### config.mk
export PLATFORM = asap7
export DESIGN_NAME = serial_tx
export DESIGN_NICKNAME = d
export VERILOG_FILES = /design/src/rtl/serial_tx_pkg.sv /design/src/rtl/serial_tx_bit_timer.sv /design/src/rtl/serial_tx.sv
export SDC_FILE = /design/constraint.sdc
export NUM_CORES = 1
export LEC_CHECK = 0
export ABC_AREA = 1
export BUFFER_PORTS_ARGS = -buffer_cell BUFx4_ASAP7_75t_R
export CAP_MARGIN = 20
export CELL_PAD_IN_SITES_DETAIL_PLACEMENT = 1
export CELL_PAD_IN_SITES_GLOBAL_PLACEMENT = 1
export CORE_ASPECT_RATIO = 1.75
export CORE_MARGIN = 1.2
export CORE_UTILIZATION = 43
export CORNER = BC
export DETAILED_ROUTE_END_ITERATION = 8
export HOLD_SLACK_MARGIN = 12.0
export PLACE_DENSITY_LB_ADDON = 0.25
export SETUP_SLACK_MARGIN = 30.0
export SYNTH_ARGS = -nofsm -noshare
export SYNTH_HDL_FRONTEND = slang
export SYNTH_HIERARCHICAL = 1
export SYNTH_MINIMUM_KEEP_SIZE = 0
export SYNTH_SLANG_ARGS = --single-unit
export TNS_END_PERCENT = 20
### constraint.sdc
# times in ps, capacitances in fF
create_clock -name clk -period 185 [get_ports clk]
set_input_delay 9.25 -clock clk [delete_from_list [all_inputs] [get_ports clk]]
set_output_delay 9.25 -clock clk [all_outputs]
set_load 0.5 [all_outputs]
### src/rtl/serial_tx_pkg.sv
// -----------------------------------------------------------------------------
// serial_tx_pkg
//
// Shared definitions for the bit-serial link (transmitter and matching SIPO
// receiver):
//   - tx_state_e : frame sequencer states, fixed encodings so both ends of the
//                  link and any debug tap agree on the numeric values.
//   - MARK/SPACE : line levels. The line idles at MARK; a start bit is SPACE.
//   - cnt_width  : register width for a counter spanning 0..range-1. A counter
//                  always has at least one bit, even when range is 1.
// -----------------------------------------------------------------------------
package serial_tx_pkg;

   typedef enum logic [1:0] {
      IDLE  = 2'd0,
      START = 2'd1,
      DATA  = 2'd2,
      STOP  = 2'd3
   } tx_state_e;

   localparam logic MARK  = 1'b1;
   localparam logic SPACE = 1'b0;

   function automatic int cnt_width(input int range);
      return (range > 1) ? $clog2(range) : 1;
   endfunction

   function automatic int max_int(input int a, input int b);
      return (a > b) ? a : b;
   endfunction

endpackage : serial_tx_pkg

### src/rtl/serial_tx_bit_timer.sv
// -----------------------------------------------------------------------------
// bit_timer
//
// Divides the clock into bit periods of DIV clocks. While run is high the
// divider counts 0..DIV-1 and wraps; tick is high during the last clock of
// each period, so the edge that ends the period is the bit boundary. While
// run is low the divider is parked at 0 and tick stays low, so the first
// period after run rises is a full DIV clocks long.
//
// Ports
//   clk   in   1   clock, rising edge
//   clr   in   1   asynchronous reset, active low
//   run   in   1   count enable (high while a frame is on the line)
//   tick  out  1   high on the last clock of each bit period
// -----------------------------------------------------------------------------
module bit_timer
   import serial_tx_pkg::*;
#(
   parameter int DIV = 4
) (
   input  logic clk,
   input  logic clr,
   input  logic run,
   output logic tick
);

   localparam int              CW   = cnt_width(DIV);
   localparam logic [CW-1:0]   LAST = CW'(DIV - 1);

   logic [CW-1:0] div_cnt_q;
   logic [CW-1:0] div_cnt_d;

   // With DIV=1, LAST is 0: the divider never leaves 0 and every clock with
   // run high is a bit boundary.
   assign tick = run && (div_cnt_q == LAST);

   always_comb begin
      // NOTE: every combinational output gets a default first so no path
      // leaves it unassigned; otherwise synthesis infers a latch.
      div_cnt_d = div_cnt_q;
      if (!run) begin
         div_cnt_d = '0;
      end else if (div_cnt_q == LAST) begin
         div_cnt_d = '0;
      end else begin
         div_cnt_d = div_cnt_q + CW'(1);
      end
   end

   always_ff @(posedge clk or negedge clr) begin
      // NOTE: state is updated with non-blocking assignments so every flop
      // samples pre-edge values regardless of statement or process order.
      if (!clr) begin
         div_cnt_q <= '0;
      end else begin
         div_cnt_q <= div_cnt_d;
      end
   end

endmodule : bit_timer

### src/rtl/serial_tx.sv
// -----------------------------------------------------------------------------
// serial_tx
//
// Parallel-in, serial-out frame transmitter for the bit-serial peripheral
// chain. A WIDTH-bit word is accepted over valid/ready and sent on txd as
//   start bit (SPACE), WIDTH data bits LSB first, STOP_BITS stop bits (MARK),
// each bit held DIV clocks. A frame occupies exactly
// (1 + WIDTH + STOP_BITS) * DIV clocks, during which ready is low.
//
// With valid held high, the next word is accepted on the edge after ready
// rises, which leaves exactly one idle (MARK) clock between frames.
//
// txd comes straight from a flop, so there is no combinational path from
// data/valid to the line. Pulling clr low aborts any frame at once; the line
// returns to MARK and the partial frame is discarded.
//
// Parameters
//   WIDTH       data bits per frame (>= 1)
//   DIV         clocks per bit (>= 1)
//   STOP_BITS   stop bits per frame (1 or 2)
//   FANOUT_TXD  loads on txd, handed to the output driver stage
//
// Ports
//   clk    in   1      clock, rising edge
//   clr    in   1      asynchronous reset, active low
//   data   in   WIDTH  word to send, sampled only on the accept edge
//   valid  in   1      word present on data
//   ready  out  1      idle, can accept a word
//   txd    out  1      serial line, idles high
//   busy   out  1      frame in progress (inverse of ready)
// -----------------------------------------------------------------------------
module serial_tx
   import serial_tx_pkg::*;
#(
   parameter int WIDTH      = 8,
   parameter int DIV        = 4,
   parameter int STOP_BITS  = 1,
   parameter int FANOUT_TXD = 3
) (
   input  logic             clk,
   input  logic             clr,
   input  logic [WIDTH-1:0] data,
   input  logic             valid,
   output logic             ready,
   output logic             txd,
   output logic             busy
);

   // Parameter sanity: reject configurations the sequencer cannot produce.
   if (WIDTH < 1) begin : g_bad_width
      $error("serial_tx: WIDTH must be >= 1");
   end
   if (DIV < 1) begin : g_bad_div
      $error("serial_tx: DIV must be >= 1");
   end
   if ((STOP_BITS < 1) || (STOP_BITS > 2)) begin : g_bad_stop
      $error("serial_tx: STOP_BITS must be 1 or 2");
   end
   if (FANOUT_TXD < 1) begin : g_bad_fanout
      $error("serial_tx: FANOUT_TXD must be >= 1");
   end

   // The bit counter indexes data bits (0..WIDTH-1) and is reused to count
   // stop bits, so it must cover whichever range is larger.
   localparam int               BCW       = cnt_width(max_int(WIDTH, STOP_BITS));
   localparam logic [BCW-1:0]   LAST_DATA = BCW'(WIDTH - 1);
   localparam logic [BCW-1:0]   LAST_STOP = BCW'(STOP_BITS - 1);

   tx_state_e        state_q;
   tx_state_e        state_d;
   logic [WIDTH-1:0] shift_q;
   logic [WIDTH-1:0] shift_d;
   logic [BCW-1:0]   bit_cnt_q;
   logic [BCW-1:0]   bit_cnt_d;
   logic             txd_q;
   logic             txd_d;

   logic             run;
   logic             tick;
   logic             accept;

   assign ready  = (state_q == IDLE);
   assign busy   = ~ready;
   assign txd    = txd_q;
   assign accept = valid && ready;
   assign run    = (state_q != IDLE);

   bit_timer #(
      .DIV (DIV)
   ) u_bit_timer (
      .clk  (clk),
      .clr  (clr),
      .run  (run),
      .tick (tick)
   );

   // Next-state and next-line logic. txd_d is the level the line takes from
   // the coming edge onward, so each transition loads the level of the bit
   // that starts at that edge.
   always_comb begin
      state_d   = state_q;
      shift_d   = shift_q;
      bit_cnt_d = bit_cnt_q;
      txd_d     = txd_q;

      case (state_q)
         IDLE: begin
            txd_d = MARK;
            if (accept) begin
               shift_d   = data;
               bit_cnt_d = '0;
               txd_d     = SPACE;
               state_d   = START;
            end
         end

         START: begin
            if (tick) begin
               txd_d   = shift_q[0];
               shift_d = shift_q >> 1;
               state_d = DATA;
            end
         end

         DATA: begin
            if (tick) begin
               if (bit_cnt_q == LAST_DATA) begin
                  txd_d     = MARK;
                  bit_cnt_d = '0;
                  state_d   = STOP;
               end else begin
                  // shift_q[0] already holds the next bit: the register was
                  // shifted when the current bit was put on the line.
                  txd_d     = shift_q[0];
                  shift_d   = shift_q >> 1;
                  bit_cnt_d = bit_cnt_q + BCW'(1);
               end
            end
         end

         STOP: begin
            txd_d = MARK;
            if (tick) begin
               if (bit_cnt_q == LAST_STOP) begin
                  bit_cnt_d = '0;
                  state_d   = IDLE;
               end else begin
                  bit_cnt_d = bit_cnt_q + BCW'(1);
               end
            end
         end

         default: begin
            txd_d   = MARK;
            state_d = IDLE;
         end
      endcase
   end

   always_ff @(posedge clk or negedge clr) begin
      if (!clr) begin
         state_q   <= IDLE;
         shift_q   <= '0;
         bit_cnt_q <= '0;
         txd_q     <= MARK;
      end else begin
         state_q   <= state_d;
         shift_q   <= shift_d;
         bit_cnt_q <= bit_cnt_d;
         txd_q     <= txd_d;
      end
   end

endmodule : serial_tx

* Word-level counts from Yosys, hierarchy flattened
Cells that the tools add are included.
** Cells by class
- Add/subtract/negate cells :: 2
- Multipliers :: 0
- Divide/modulo/power cells :: 0
- $lt $le $gt $ge :: 0
- Eq/ne operators :: 12
- Shift-type cells :: 0
- Mux-type cells :: 25
- Bitwise gates (word level) :: 1
- Reduce and logical (&&, ||, !) cells :: 11
** Operators by type and width (count)
- two-way mux 8 bit :: 4
- one-hot mux 8 bit (3 select lines) :: 1
- two-way mux 2 bit :: 8
- two-way mux 3 bit :: 5
- != test 2 bit (second input constant) :: 6
- one-hot mux 3 bit (3 select lines) :: 1
- one-hot mux 2 bit (4 select lines) :: 1
- == test 2 bit (second input constant) :: 3
- AND reduction 6 bit :: 1
- nonzero test 3 bit :: 2
- AND reduction 5 bit :: 1
- two-way mux 1 bit :: 4
- one-hot mux 1 bit (4 select lines) :: 1
- AND reduction 4 bit :: 1
- adder 3 x 1 -> 3 bit (second input constant) :: 1
- == test 3 bit (second input constant) :: 1
- logical NOT 3 bit :: 1
- adder 2 x 1 -> 2 bit (second input constant) :: 1
- == test 2 x 1 -> 1 bit (second input constant) :: 1
- logical AND 1 bit :: 2
- logical NOT 2 bit :: 1
- != test 2 x 1 -> 1 bit (second input constant) :: 1
- AND reduction 2 bit :: 1
- nonzero test 2 bit :: 1
- NOT 1 bit :: 1
** Storage, ports and cells
- Flip-flop bits (word level) :: 16
- Bits in latches :: 0
- Bits in writable memories :: 0
- ROM bits :: 0
- Input bits :: 11
- Word-level logic and storage cells :: 56
- Memories kept :: 0

* Depth between registers and ports, before layout
Gate-level depths: netlist (run 1).
- Depth after elaboration :: 4
- Mapped depth :: 8
- Mapped depth without buffers :: 7

* Hierarchy
The synthesis (run 1) kept the hierarchy.
** Modules (own cells, without submodules)
- serial_tx :: times used 1, cells an instance 118, area each 15.280 um2, seq. area each 5.307 um2
- bit_timer :: times used 1, cells an instance 9, area each 1.531 um2, seq. area each 0.758 um2

* Worst setup path before layout (run 1)
No wires, ideal clock.
- Path type :: register to register
- Start point :: register state_q[1]
- End point :: register state_q[0]
- Arrival :: 160.8 ps
- Required time :: 169.9 ps
- Setup slack :: 9.2 ps
- Cell stages (with the launch flop) :: 9
- Path buffers :: 2
- Period minus slack after synthesis :: 175.8 ps
- Cells stage by stage :: DFFASRHQNx1 > BUFx12f > NAND2x2 > AND2x4 > NAND2x2 > NAND2x2 > BUFx6f > AND2x2 > OAI21x1
** On the way
- Cells in the longest elaborated chain, start to end :: 4
- Elaborated cells on any way between the ends :: 15
- Classes of those cells :: 9 x eq/ne; 1 x mux; 5 x reduce/logical
** RTL lines
- start, declared :: line serial_tx.sv:69 : tx_state_e state_q;
- start signal, assigned :: line serial_tx.sv:167 : state_q <= state_d;
- nonzero test 2 bit (*) :: line serial_tx.sv:86 : assign run = (state_q != IDLE);
- logical AND 1 bit (*) :: line serial_tx_bit_timer.sv:35 : assign tick = run && (div_cnt_q == LAST);
- via tick :: line serial_tx.sv:79 : logic tick;
- != test 2 bit (no line)
- AND reduction 6 bit (no line) (*)
The timed path passes the listed nets; every way through them passes the cells marked *.
A chain may end at the register's enable or synchronous reset.

* Worst setup path after layout (run 1)
- Start point :: register state_q[1]
- End point :: register shift_q[0]
** On the way
- Cells in the longest elaborated chain, start to end :: 4
- Elaborated cells on any way between the ends :: 13
- Classes of those cells :: 6 x eq/ne; 1 x mux; 6 x reduce/logical
** RTL lines
- logical NOT 2 bit / nonzero test 2 bit (equally long branches) :: line serial_tx.sv:82, serial_tx.sv:106, serial_tx.sv:86
- logical AND 1 bit (on tied branches) :: line serial_tx.sv:85, serial_tx_bit_timer.sv:35
- != test 2 x 1 -> 1 bit (no line) / != test 2 bit (equally long branches)
- AND reduction 5 bit (no line)
- end signal, assigned :: line serial_tx.sv:168 : shift_q <= shift_d;
- end, declared :: line serial_tx.sv:71 : logic [WIDTH-1:0] shift_q;
Several ways; a longest one is shown, not always the timed one.

==> results by group, run 1 <==
Setup path
  • Critical Path RT: 206 ps
  • R2r setup slk: 12 ps
  • Max incr delay on CP: 58 ps
  • Worst reg-to-reg path cell count: 7
  • Slowest CP cell: DFFASRHQNx1
  • WP buf/inv: 3
  • R2R Path End: shift_q[0]$_DFFE_PN0P_
  • Crit. End Element: flip-flop
  • Crit path max-delay family: flip-flops
  • Crit path DAT: 195 ps
  • Reg2reg start: state_q[1]$_DFFE_PN0P_
  • CP startpoint kind: flip-flop
  • CP cell instances: BUFx3, XOR2x2, BUFx6f, BUFx6f, OAI21x1, NOR2x1, NOR2x1
  • Setup CP Type: reg -> reg
  • Max FO, Critical Path: 5

Min path
  • Worst hold start: valid
  • Hold Path End: txd$_DFFE_PN1P_
  • Hold Path Class: in -> reg
  • Hold Path Depth: 5

Placed design
  • PortBufs: 13
  • Pre-CTS setup slack: -9.60 ps
  • Gpl congestion: 0.486
  • HPWL Detailed: 255 um
  • Placed cell areas: 20.6 um^2

Final layout
  • Area growth, synth to finish: 39.3%
  • Post-route design area: 23.4 um^2
  • Most frequent cells in the layout: INVx1 (21), NOR2x1 (21), DFFASRHQNx1 (16), TIEHIx1 (16), BUFx2 (15)
  • Nets: 197
  • Finished Core Util: 62.2%
  • # diodes: 0
  • Layout cell share with drive strength beyond 1: 36.2%

Timing
  • Fin worst setup slack: 11.7 ps
  • Rel. slew slack: 82.6%
  • Max Freq: 5770 MHz
  • Tmin final: 173 ps
  • Fin. Hold Viols: 0
  • RSZ-0062 raised after global routing: yes
  • Final setup vio count: 0
  • Worst hold slack: 15.0 ps
  • Final Slew Violations: 0
  • Worst-margin pin slew: 55.7 ps
  • Part of the cycle the worst path needs: 93.7%
  • Worst Clk Skew: 2.20 ps

Die
  • Starting Density: 44.7%
  • Die area: 76.0 um^2
  • Die X-Extent: 7.13 um
  • Core Area: 37.6 um^2
  • I/O pin cnt: 14
  • Row count: 30
  • Die Y: 10.7 um

Detailed routing
  • Wire per inst: 1.47 um
  • Vias/cell: 4.92
  • Initial DRC Count: 1
  • Via count: 1205
  • Top Layer Used: M5
  • Detailed Route WL: 359 um
  • M3 routed wirelength: 226 um
  • Routed wl M4: 13 um
  • WL M2: 109 um
  • Post-route DRC: 0
  • First drt pass iteration count: 2
  • Remaining antenna violation count: 0

Logic synthesis
  • Post-synth cell types: 22
  • Cells after synthesis: 127
  • FF+latch count, synth: 16
  • Mean Syn Cell Area: 0.132 um^2
  • Synthesis Warnings: 33
  • Register area share after synthesis: 36.1%
  • Mapped cell area: 16.8 um^2

Clock network
  • Worst-path clk slew: 22 ps
  • Clock latency on the worst-skew pair: 33 ps
  • Clock sinks: 16
  • Htree depth: 1
  • Cts bufs inserted: 3
  • Root Buffer: BUFx2
  • CTS tree: done
  • Bufs on Longest Clock Path: 2

GRT
  • Vias in the first global route: 1314
  • GR Overflow Total: 0
  • Global-route wire length before repair: 615 um
  • Largest net degree at the start of global routing: 17
  • Gr usage total: 6.50%

Power and ir drop
  • Max rail drop VDD: 12.1 mV
  • Pwr dens: 50600 nW/um^2
  • Leakage: 12.6 nW

Flow run
  • Max-cap viol count: 0

Run status
  • Status: complete, no violations
==> cells in the mapped netlist, drive strengths merged <==
library cell / count / area, um^2
AND2: 6 / 0.642
AND3: 2 / 0.175
AO21: 3 / 0.262
AOI21: 11 / 1.28
AOI22: 2 / 0.292
BUF: 5 / 0.889
DFFASRHQN: 16 / 6.07
INV: 22 / 0.962
NAND2: 16 / 1.63
NAND3: 3 / 0.481
NOR2: 23 / 2.07
NOR3: 1 / 0.160
OAI21: 12 / 1.40
OR3: 1 / 0.0875
TIEHI: 2 / 0.0875
XNOR2: 1 / 0.160
XOR2: 1 / 0.160
==> per-stage QoR <==
stage                     power (mW)  std cells  TNS [ps]
final                           1.18        245         0
after floorplan                0.885        141         0
after global placement         0.937        218     -24.8
after global routing            1.23        245         0
after detailed placement       0.951        218     -66.8
after CTS                       1.18        244         0
==> worst min-delay path, delay by kind of cell <==
kind | cells | cell delay (ps)
AOI/OAI and AO/OA | 2 | 14
buffers and inverters | 2 | 31
and+or+nand+nor | 1 | 8
==> repair_timing <==
action	in CTS	in global routing
setup endpoints to repair	16	16
hold endpoints to repair	24	0
gates cloned	1	0
pin swaps	11	4
resized for setup	6	0
setup buffers	10	1
hold buffers	11	0
==> area by class of cell <==
type                            count  area, um^2
Timing Repair Buffer               45        4.36
Multi-Input combinational cell     82        9.17
Sequential cell                    16        6.07
Clock buffer                        4       0.394
Fill cell                         300        14.2
Inverter                           22       0.977
Tie cell                           16       0.700
Tap cell                           60        1.75
==> worst max-delay path by stage <==
stage	from	to	depth (start not counted)
6_report	state_q[1]$_DFFE_PN0P_	shift_q[0]$_DFFE_PN0P_	7
5_1_grt	state_q[1]$_DFFE_PN0P_	shift_q[0]$_DFFE_PN0P_	7
4_1_cts	state_q[1]$_DFFE_PN0P_	shift_q[0]$_DFFE_PN0P_	7
3_5_place_dp	state_q[1]$_DFFE_PN0P_	shift_q[6]$_DFFE_PN0P_	7
3_3_place_gp	state_q[1]$_DFFE_PN0P_	shift_q[1]$_DFFE_PN0P_	7
2_1_floorplan	state_q[1]$_DFFE_PN0P_	state_q[0]$_DFFE_PN0P_	8
==> flip-flops by register name (all words and copies together), names as in the netlist <==
| name | count |
|---|---|
| txd | 1 |
| shift_q | 8 |
| bit_cnt_q | 3 |
| u_bit_timer/div_cnt_q | 2 |
| state_q | 2 |
==> cell families after synthesis <==
kind of cell	share of synthesized area (%)
xor gates and xnor gates	1.91
buffers and inverters	11.0
DFF	36.1
and+or+nand+nor	31.2
AOI/OAI and AO/OA	19.3
other	0.520
==> power by group <==
part,internal (mW),switching [mW]
logic,0.378,0.455
clock network,0.0462,0.0440
registers,0.220,0.0410
==> routing by layer <==
metal  vias to the layer above  global-route usage, %
M4                          13                   1.49
M6                           0                      0
M3                          35                   16.6
M1                         487                      -
M5                           0                   2.12
M7                           -                      0
M2                         670                   10.5
(Power assumes the default switching activity.)
==> run 2, diff against run 1 <==
Settings changed: REMOVE_ABC_BUFFERS from default to 1.
==> results by group, run 2 (synthesis gave the netlist of run 1 again) <==
GRT
  • GR Overflow Total: 0
  • Vias in the first global route: 1369
  • Largest net degree at the start of global routing: 17
  • Gr usage total: 6.67%
  • Global-route wire length before repair: 615 um

Detailed routing
  • Via count: 1228
  • Initial DRC Count: 20
  • Detailed Route WL: 371 um
  • Routed wl M4: 15 um
  • First drt pass iteration count: 2
  • Post-route DRC: 0
  • Wire per inst: 1.51 um
  • Vias/cell: 5.01
  • M3 routed wirelength: 228 um
  • WL M2: 107 um
  • Remaining antenna violation count: 0

Die
  • Row count: 30
  • Die Y: 10.7 um
  • I/O pin cnt: 14
  • Die area: 76.0 um^2
  • Starting Density: 44.7%
  • Core Area: 37.6 um^2
  • Die X-Extent: 7.13 um

Clock network
  • Clock sinks: 16
  • Htree depth: 1
  • CTS tree: done
  • Bufs on Longest Clock Path: 2
  • Clock latency on the worst-skew pair: 34 ps
  • Cts bufs inserted: 3
  • Root Buffer: BUFx2
  • Worst-path clk slew: 23 ps

Placed design
  • HPWL Detailed: 270 um
  • Gpl congestion: 0.474
  • PortBufs: 13
  • Cell Count Post-Placement: 219

Timing
  • Fin. Hold Viols: 0
  • RSZ-0062 raised after global routing: yes
  • Final Slew Violations: 0
  • Final setup vio count: 0
  • Tmin final: 173 ps
  • Worst-margin pin slew: 56.7 ps
  • Part of the cycle the worst path needs: 93.8%
  • Rel. slew slack: 82.3%
  • Worst Clk Skew: 2.47 ps
  • Max Freq: 5760 MHz

Final layout
  • # fillers: 313
  • Leading cell type in the layout, fill and taps excluded: INVx1
  • Register with the most flip-flops: shift_q
  • FF+latch area: 6.07 um^2
  • Final instance count without filler cells: 245
  • Area occupied by multi-input gates: 9.05 um^2
  • Area growth, synth to finish: 38.5%
  • Layout cell share with drive strength beyond 1: 35.1%
  • Finished Core Util: 61.9%
  • Most frequent cells in the layout: INVx1 (22), NOR2x1 (21), DFFASRHQNx1 (16), TIEHIx1 (16), BUFx2 (15)
  • Nets: 197
  • # diodes: 0
  • Max reg flops: 8
  • Top flop regs: shift_q: 8 flops, bit_cnt_q: 3 flops

Setup path
  • Reg2reg start: state_q[1]$_DFFE_PN0P_
  • Setup CP Type: reg -> reg
  • R2r setup slk: 12 ps
  • CP Launch Point: state_q[1]$_DFFE_PN0P_
  • R2R Path End: shift_q[1]$_DFFE_PN0P_
  • Critical Path RT: 207 ps
  • Crit. End Element: flip-flop
  • Max FO, Critical Path: 7
  • Worst reg-to-reg path cell count: 9
  • Crit path to: shift_q[1]$_DFFE_PN0P_
  • Crit path DAT: 195 ps
  • CP startpoint kind: flip-flop

Power and ir drop
  • Leakage: 12.3 nW
  • Max rail drop VDD: 14.5 mV
  • Pwr dens: 50300 nW/um^2

Flow run
  • Max-cap viol count: 0

Run status
  • Status: complete, no violations

Min path
  • Hold Path Class: in -> reg
run 2: changes by cell type in the layout (fill, tap and decap cells not counted):
cell	before	now
INVx1	21	22
AND2x4	3	2
INVx2	1	0
AND2x2	3	4
NAND2x1	10	11
NAND2x2	6	5
run 2: how the worst min path moves through the flow:
stage	cells after the start	slack (ps)	endpoint	from
6_report	6	16	shift_q[1]$_DFFE_PN0P_	data[1]
5_1_grt	6	15	shift_q[1]$_DFFE_PN0P_	data[1]
4_1_cts	6	16	shift_q[1]$_DFFE_PN0P_	data[1]
3_5_place_dp	1	18	shift_q[2]$_DFFE_PN0P_	clr
3_3_place_gp	1	19	shift_q[2]$_DFFE_PN0P_	clr
2_1_floorplan	0	-17	txd$_DFFE_PN1P_	clr
run 2: final cells by class:
class                      instances  area share [%]
multi-input combinational         82            38.9
tap                               60            7.51
tie                               16            3.01
timing repair buffer              45            18.7
clock buffer                       4            1.69
sequential                        16            26.0
inverter                          22            4.13
run 2: report_power, final:
group	leakage, nW	total [mW]	internal, mW	switching [mW]
Clock	0.283	0.0917	0.0462	0.0455
Sequential	1.88	0.259	0.220	0.0396
Combinational	10.2	0.821	0.369	0.452
run 2: per-layer routing:
metal / share of wire (%) / up-vias / track usage, %
M4: 4.0 / 17 / 1.49
M7: 0 / - / 0
M3: 61 / 39 / 16.8
M1: - / 487 / -
M2: 29 / 685 / 9.86
M5: 5.1 / 0 / 3.62
M6: 0 / 0 / 0
run 2: worst max-delay path, stage by stage, from the launching register on:
cell and delay, ps:
DFFASRHQNx1 46, BUFx3 19, NAND2x2 9, AND2x4 20
NAND2x2 9, NAND2x2 11, OAI21x1 9, BUFx6f 17
NOR2x1 10, NOR2x1 8
run 2: per-stage QoR:
stage                     setup slack (ps)  setup TNS, ps  cell area [um^2]  total power [mW]  hold WS, ps
after global routing                  6.44              0              23.3              1.22         15.1
after CTS                             14.7              0              23.2              1.17         15.9
after detailed placement             -2.41          -6.11              20.5             0.951         18.3
final                                 11.5              0              23.3              1.17         16.0
after global placement                1.99              0              20.5             0.935         18.8
after floorplan                      -34.4           -303              16.5             0.805        -16.5
run 2: what timing repair did:
item | 4_1_cts | 5_1_grt
endpoints found under the hold margin | 25 | 0
pin swaps | 6 | 0
setup buffers | 9 | 1
gates resized for setup | 5 | 0
endpoints found under the setup margin | 16 | 16
hold buffers | 12 | 0
==> run 3, diff against run 2 <==
Settings changed: CORE_MARGIN 1.2 to 1, CORE_UTILIZATION 43 to 46.
==> results by group, run 3 (synthesis gave the netlist of run 1 again) <==
Final layout
  • Post-route design area: 24.6 um^2
  • Register with the most flip-flops: shift_q
  • Nets: 209
  • Area growth, synth to finish: 46.2%
  • Layout cell share with drive strength beyond 1: 40.1%
  • Most frequent cells in the layout: INVx1 (21), NOR2x1 (21), BUFx3 (21)
  • Top flop regs: shift_q: 8 flops, bit_cnt_q: 3 flops
  • Finished Core Util: 69.2%
  • Max reg flops: 8
  • # diodes: 0

Run status
  • Status: complete, no violations

Clock network
  • Root Buffer: BUFx2
  • Clock latency on the worst-skew pair: 34 ps
  • Cts bufs inserted: 3
  • Bufs on Longest Clock Path: 2
  • Worst-path clk slew: 23 ps
  • CTS tree: done
  • Htree depth: 1
  • Clock sinks: 16

Setup path
  • Crit path DAT: 200 ps
  • Max FO, Critical Path: 6
  • Critical Path RT: 207 ps
  • Crit. End Element: flip-flop
  • Setup CP Type: reg -> reg
  • Slowest CP cell: DFFASRHQNx1
  • Max incr delay on CP: 59 ps
  • CP startpoint kind: flip-flop
  • CP cell instances: BUFx3, XOR2x2, BUFx6f, NAND2x2, OAI21x1, NOR2x2, NOR2x1

Flow run
  • Max-cap viol count: 0

Timing
  • Max Freq: 5640 MHz
  • Worst Clk Skew: 3.07 ps
  • Part of the cycle the worst path needs: 95.8%
  • Rel. slew slack: 82.8%
  • Worst-margin pin slew: 55.1 ps
  • Fin. Hold Viols: 0
  • Final Slew Violations: 0
  • RSZ-0062 raised after global routing: yes
  • Tmin final: 177 ps
  • Final setup vio count: 0

GRT
  • GR Overflow Total: 0
  • Largest net degree at the start of global routing: 17
  • Global-route wire length before repair: 652 um
  • Gr usage total: 8.23%
  • Vias in the first global route: 1400

Die
  • Starting Density: 47.3%
  • Die Y: 10.0 um
  • Die X-Extent: 6.57 um
  • I/O pin cnt: 14
  • Die area: 65.7 um^2
  • Core Area: 35.5 um^2
  • Row count: 29

Detailed routing
  • First drt pass iteration count: 2
  • Post-route DRC: 0
  • Detailed Route WL: 396 um
  • Remaining antenna violation count: 0
  • Initial DRC Count: 19
  • Vias/cell: 5.07
  • Wire per inst: 1.55 um
  • Via count: 1292

Placed design
  • PortBufs: 13
  • Placed cell areas: 20.4 um^2
  • Gpl congestion: 0.501
  • HPWL Detailed: 266 um

Min path
  • Hold Path Class: in -> reg

Power and ir drop
  • Pwr dens: 51700 nW/um^2
  • Leakage: 13.9 nW
  • Max rail drop VDD: 16.9 mV
run 3: final timing paths:
kind / startpoint / endpoint / slack [ps] / cells after the start
max in group asynchronous: clr / txd$_DFFE_PN1P_ / 137 / 4
hold / removal: data[1] / shift_q[1]$_DFFE_PN0P_ / 15 / 6
setup reg to reg: state_q[1]$_DFFE_PN0P_ / shift_q[6]$_DFFE_PN0P_ / 8 / 7
hold reg to reg: bit_cnt_q[2]$_DFFE_PN0P_ / bit_cnt_q[2]$_DFFE_PN0P_ / 45 / 1
setup / recovery: state_q[1]$_DFFE_PN0P_ / shift_q[6]$_DFFE_PN0P_ / 8 / 7
min in group asynchronous: clr / shift_q[3]$_DFFE_PN0P_ / 18 / 4
run 3: area by class of cell:
cell class	count	area (um^2)
clock buffer	4	0.394
fill	285	10.9
inverter	22	0.977
multi-input combinational	82	9.11
sequential	16	6.07
tap	58	1.69
tie	16	0.700
timing repair buffer	57	5.64
run 3: timing repair:
item / 4_1_cts / 5_1_grt
hold buffers: 12 / 0
setup buffers: 20 / 3
endpoints found under the hold margin: 25 / 0
setup endpoints to repair: 16 / 16
gates resized for setup: 8 / 2
pin swaps: 13 / 5
run 3: worst max-delay path: cells and delay by family (launching register included):
family	cells	cell delay (ps)
buf+inv	2	40
compound gates	1	9
simple gates	3	24
xor+xnor	1	31
flops	1	59
run 3: routing by layer:
metal  part of all wire, %  GRT usage, %  wire length [um]
M4                     5.1          2.22                20
M3                      62          20.2               246
M7                       0             0                 0
M2                      29          13.6               116
M5                     3.3          3.12                13
M6                       0             0                 0
run 3: power breakdown:
group	switching, mW	leakage [nW]	internal, mW
Sequential	0.0422	1.88	0.220
Combinational	0.479	11.7	0.438
Clock	0.0446	0.283	0.0462
run 3: per-stage QoR:
step                setup TNS [ps]  power, mW  std cells  setup slack [ps]  hold slack (ps)
floorplan                     -303      0.805        136             -34.4            -16.5
global placement             -36.5      0.933        216             -6.11             18.8
detailed placement           -72.0      0.951        216             -10.9             18.7
CTS                              0       1.24        252              11.3             14.6
global route                     0       1.31        255              4.14             13.4
finish                           0       1.27        255              7.81             14.9
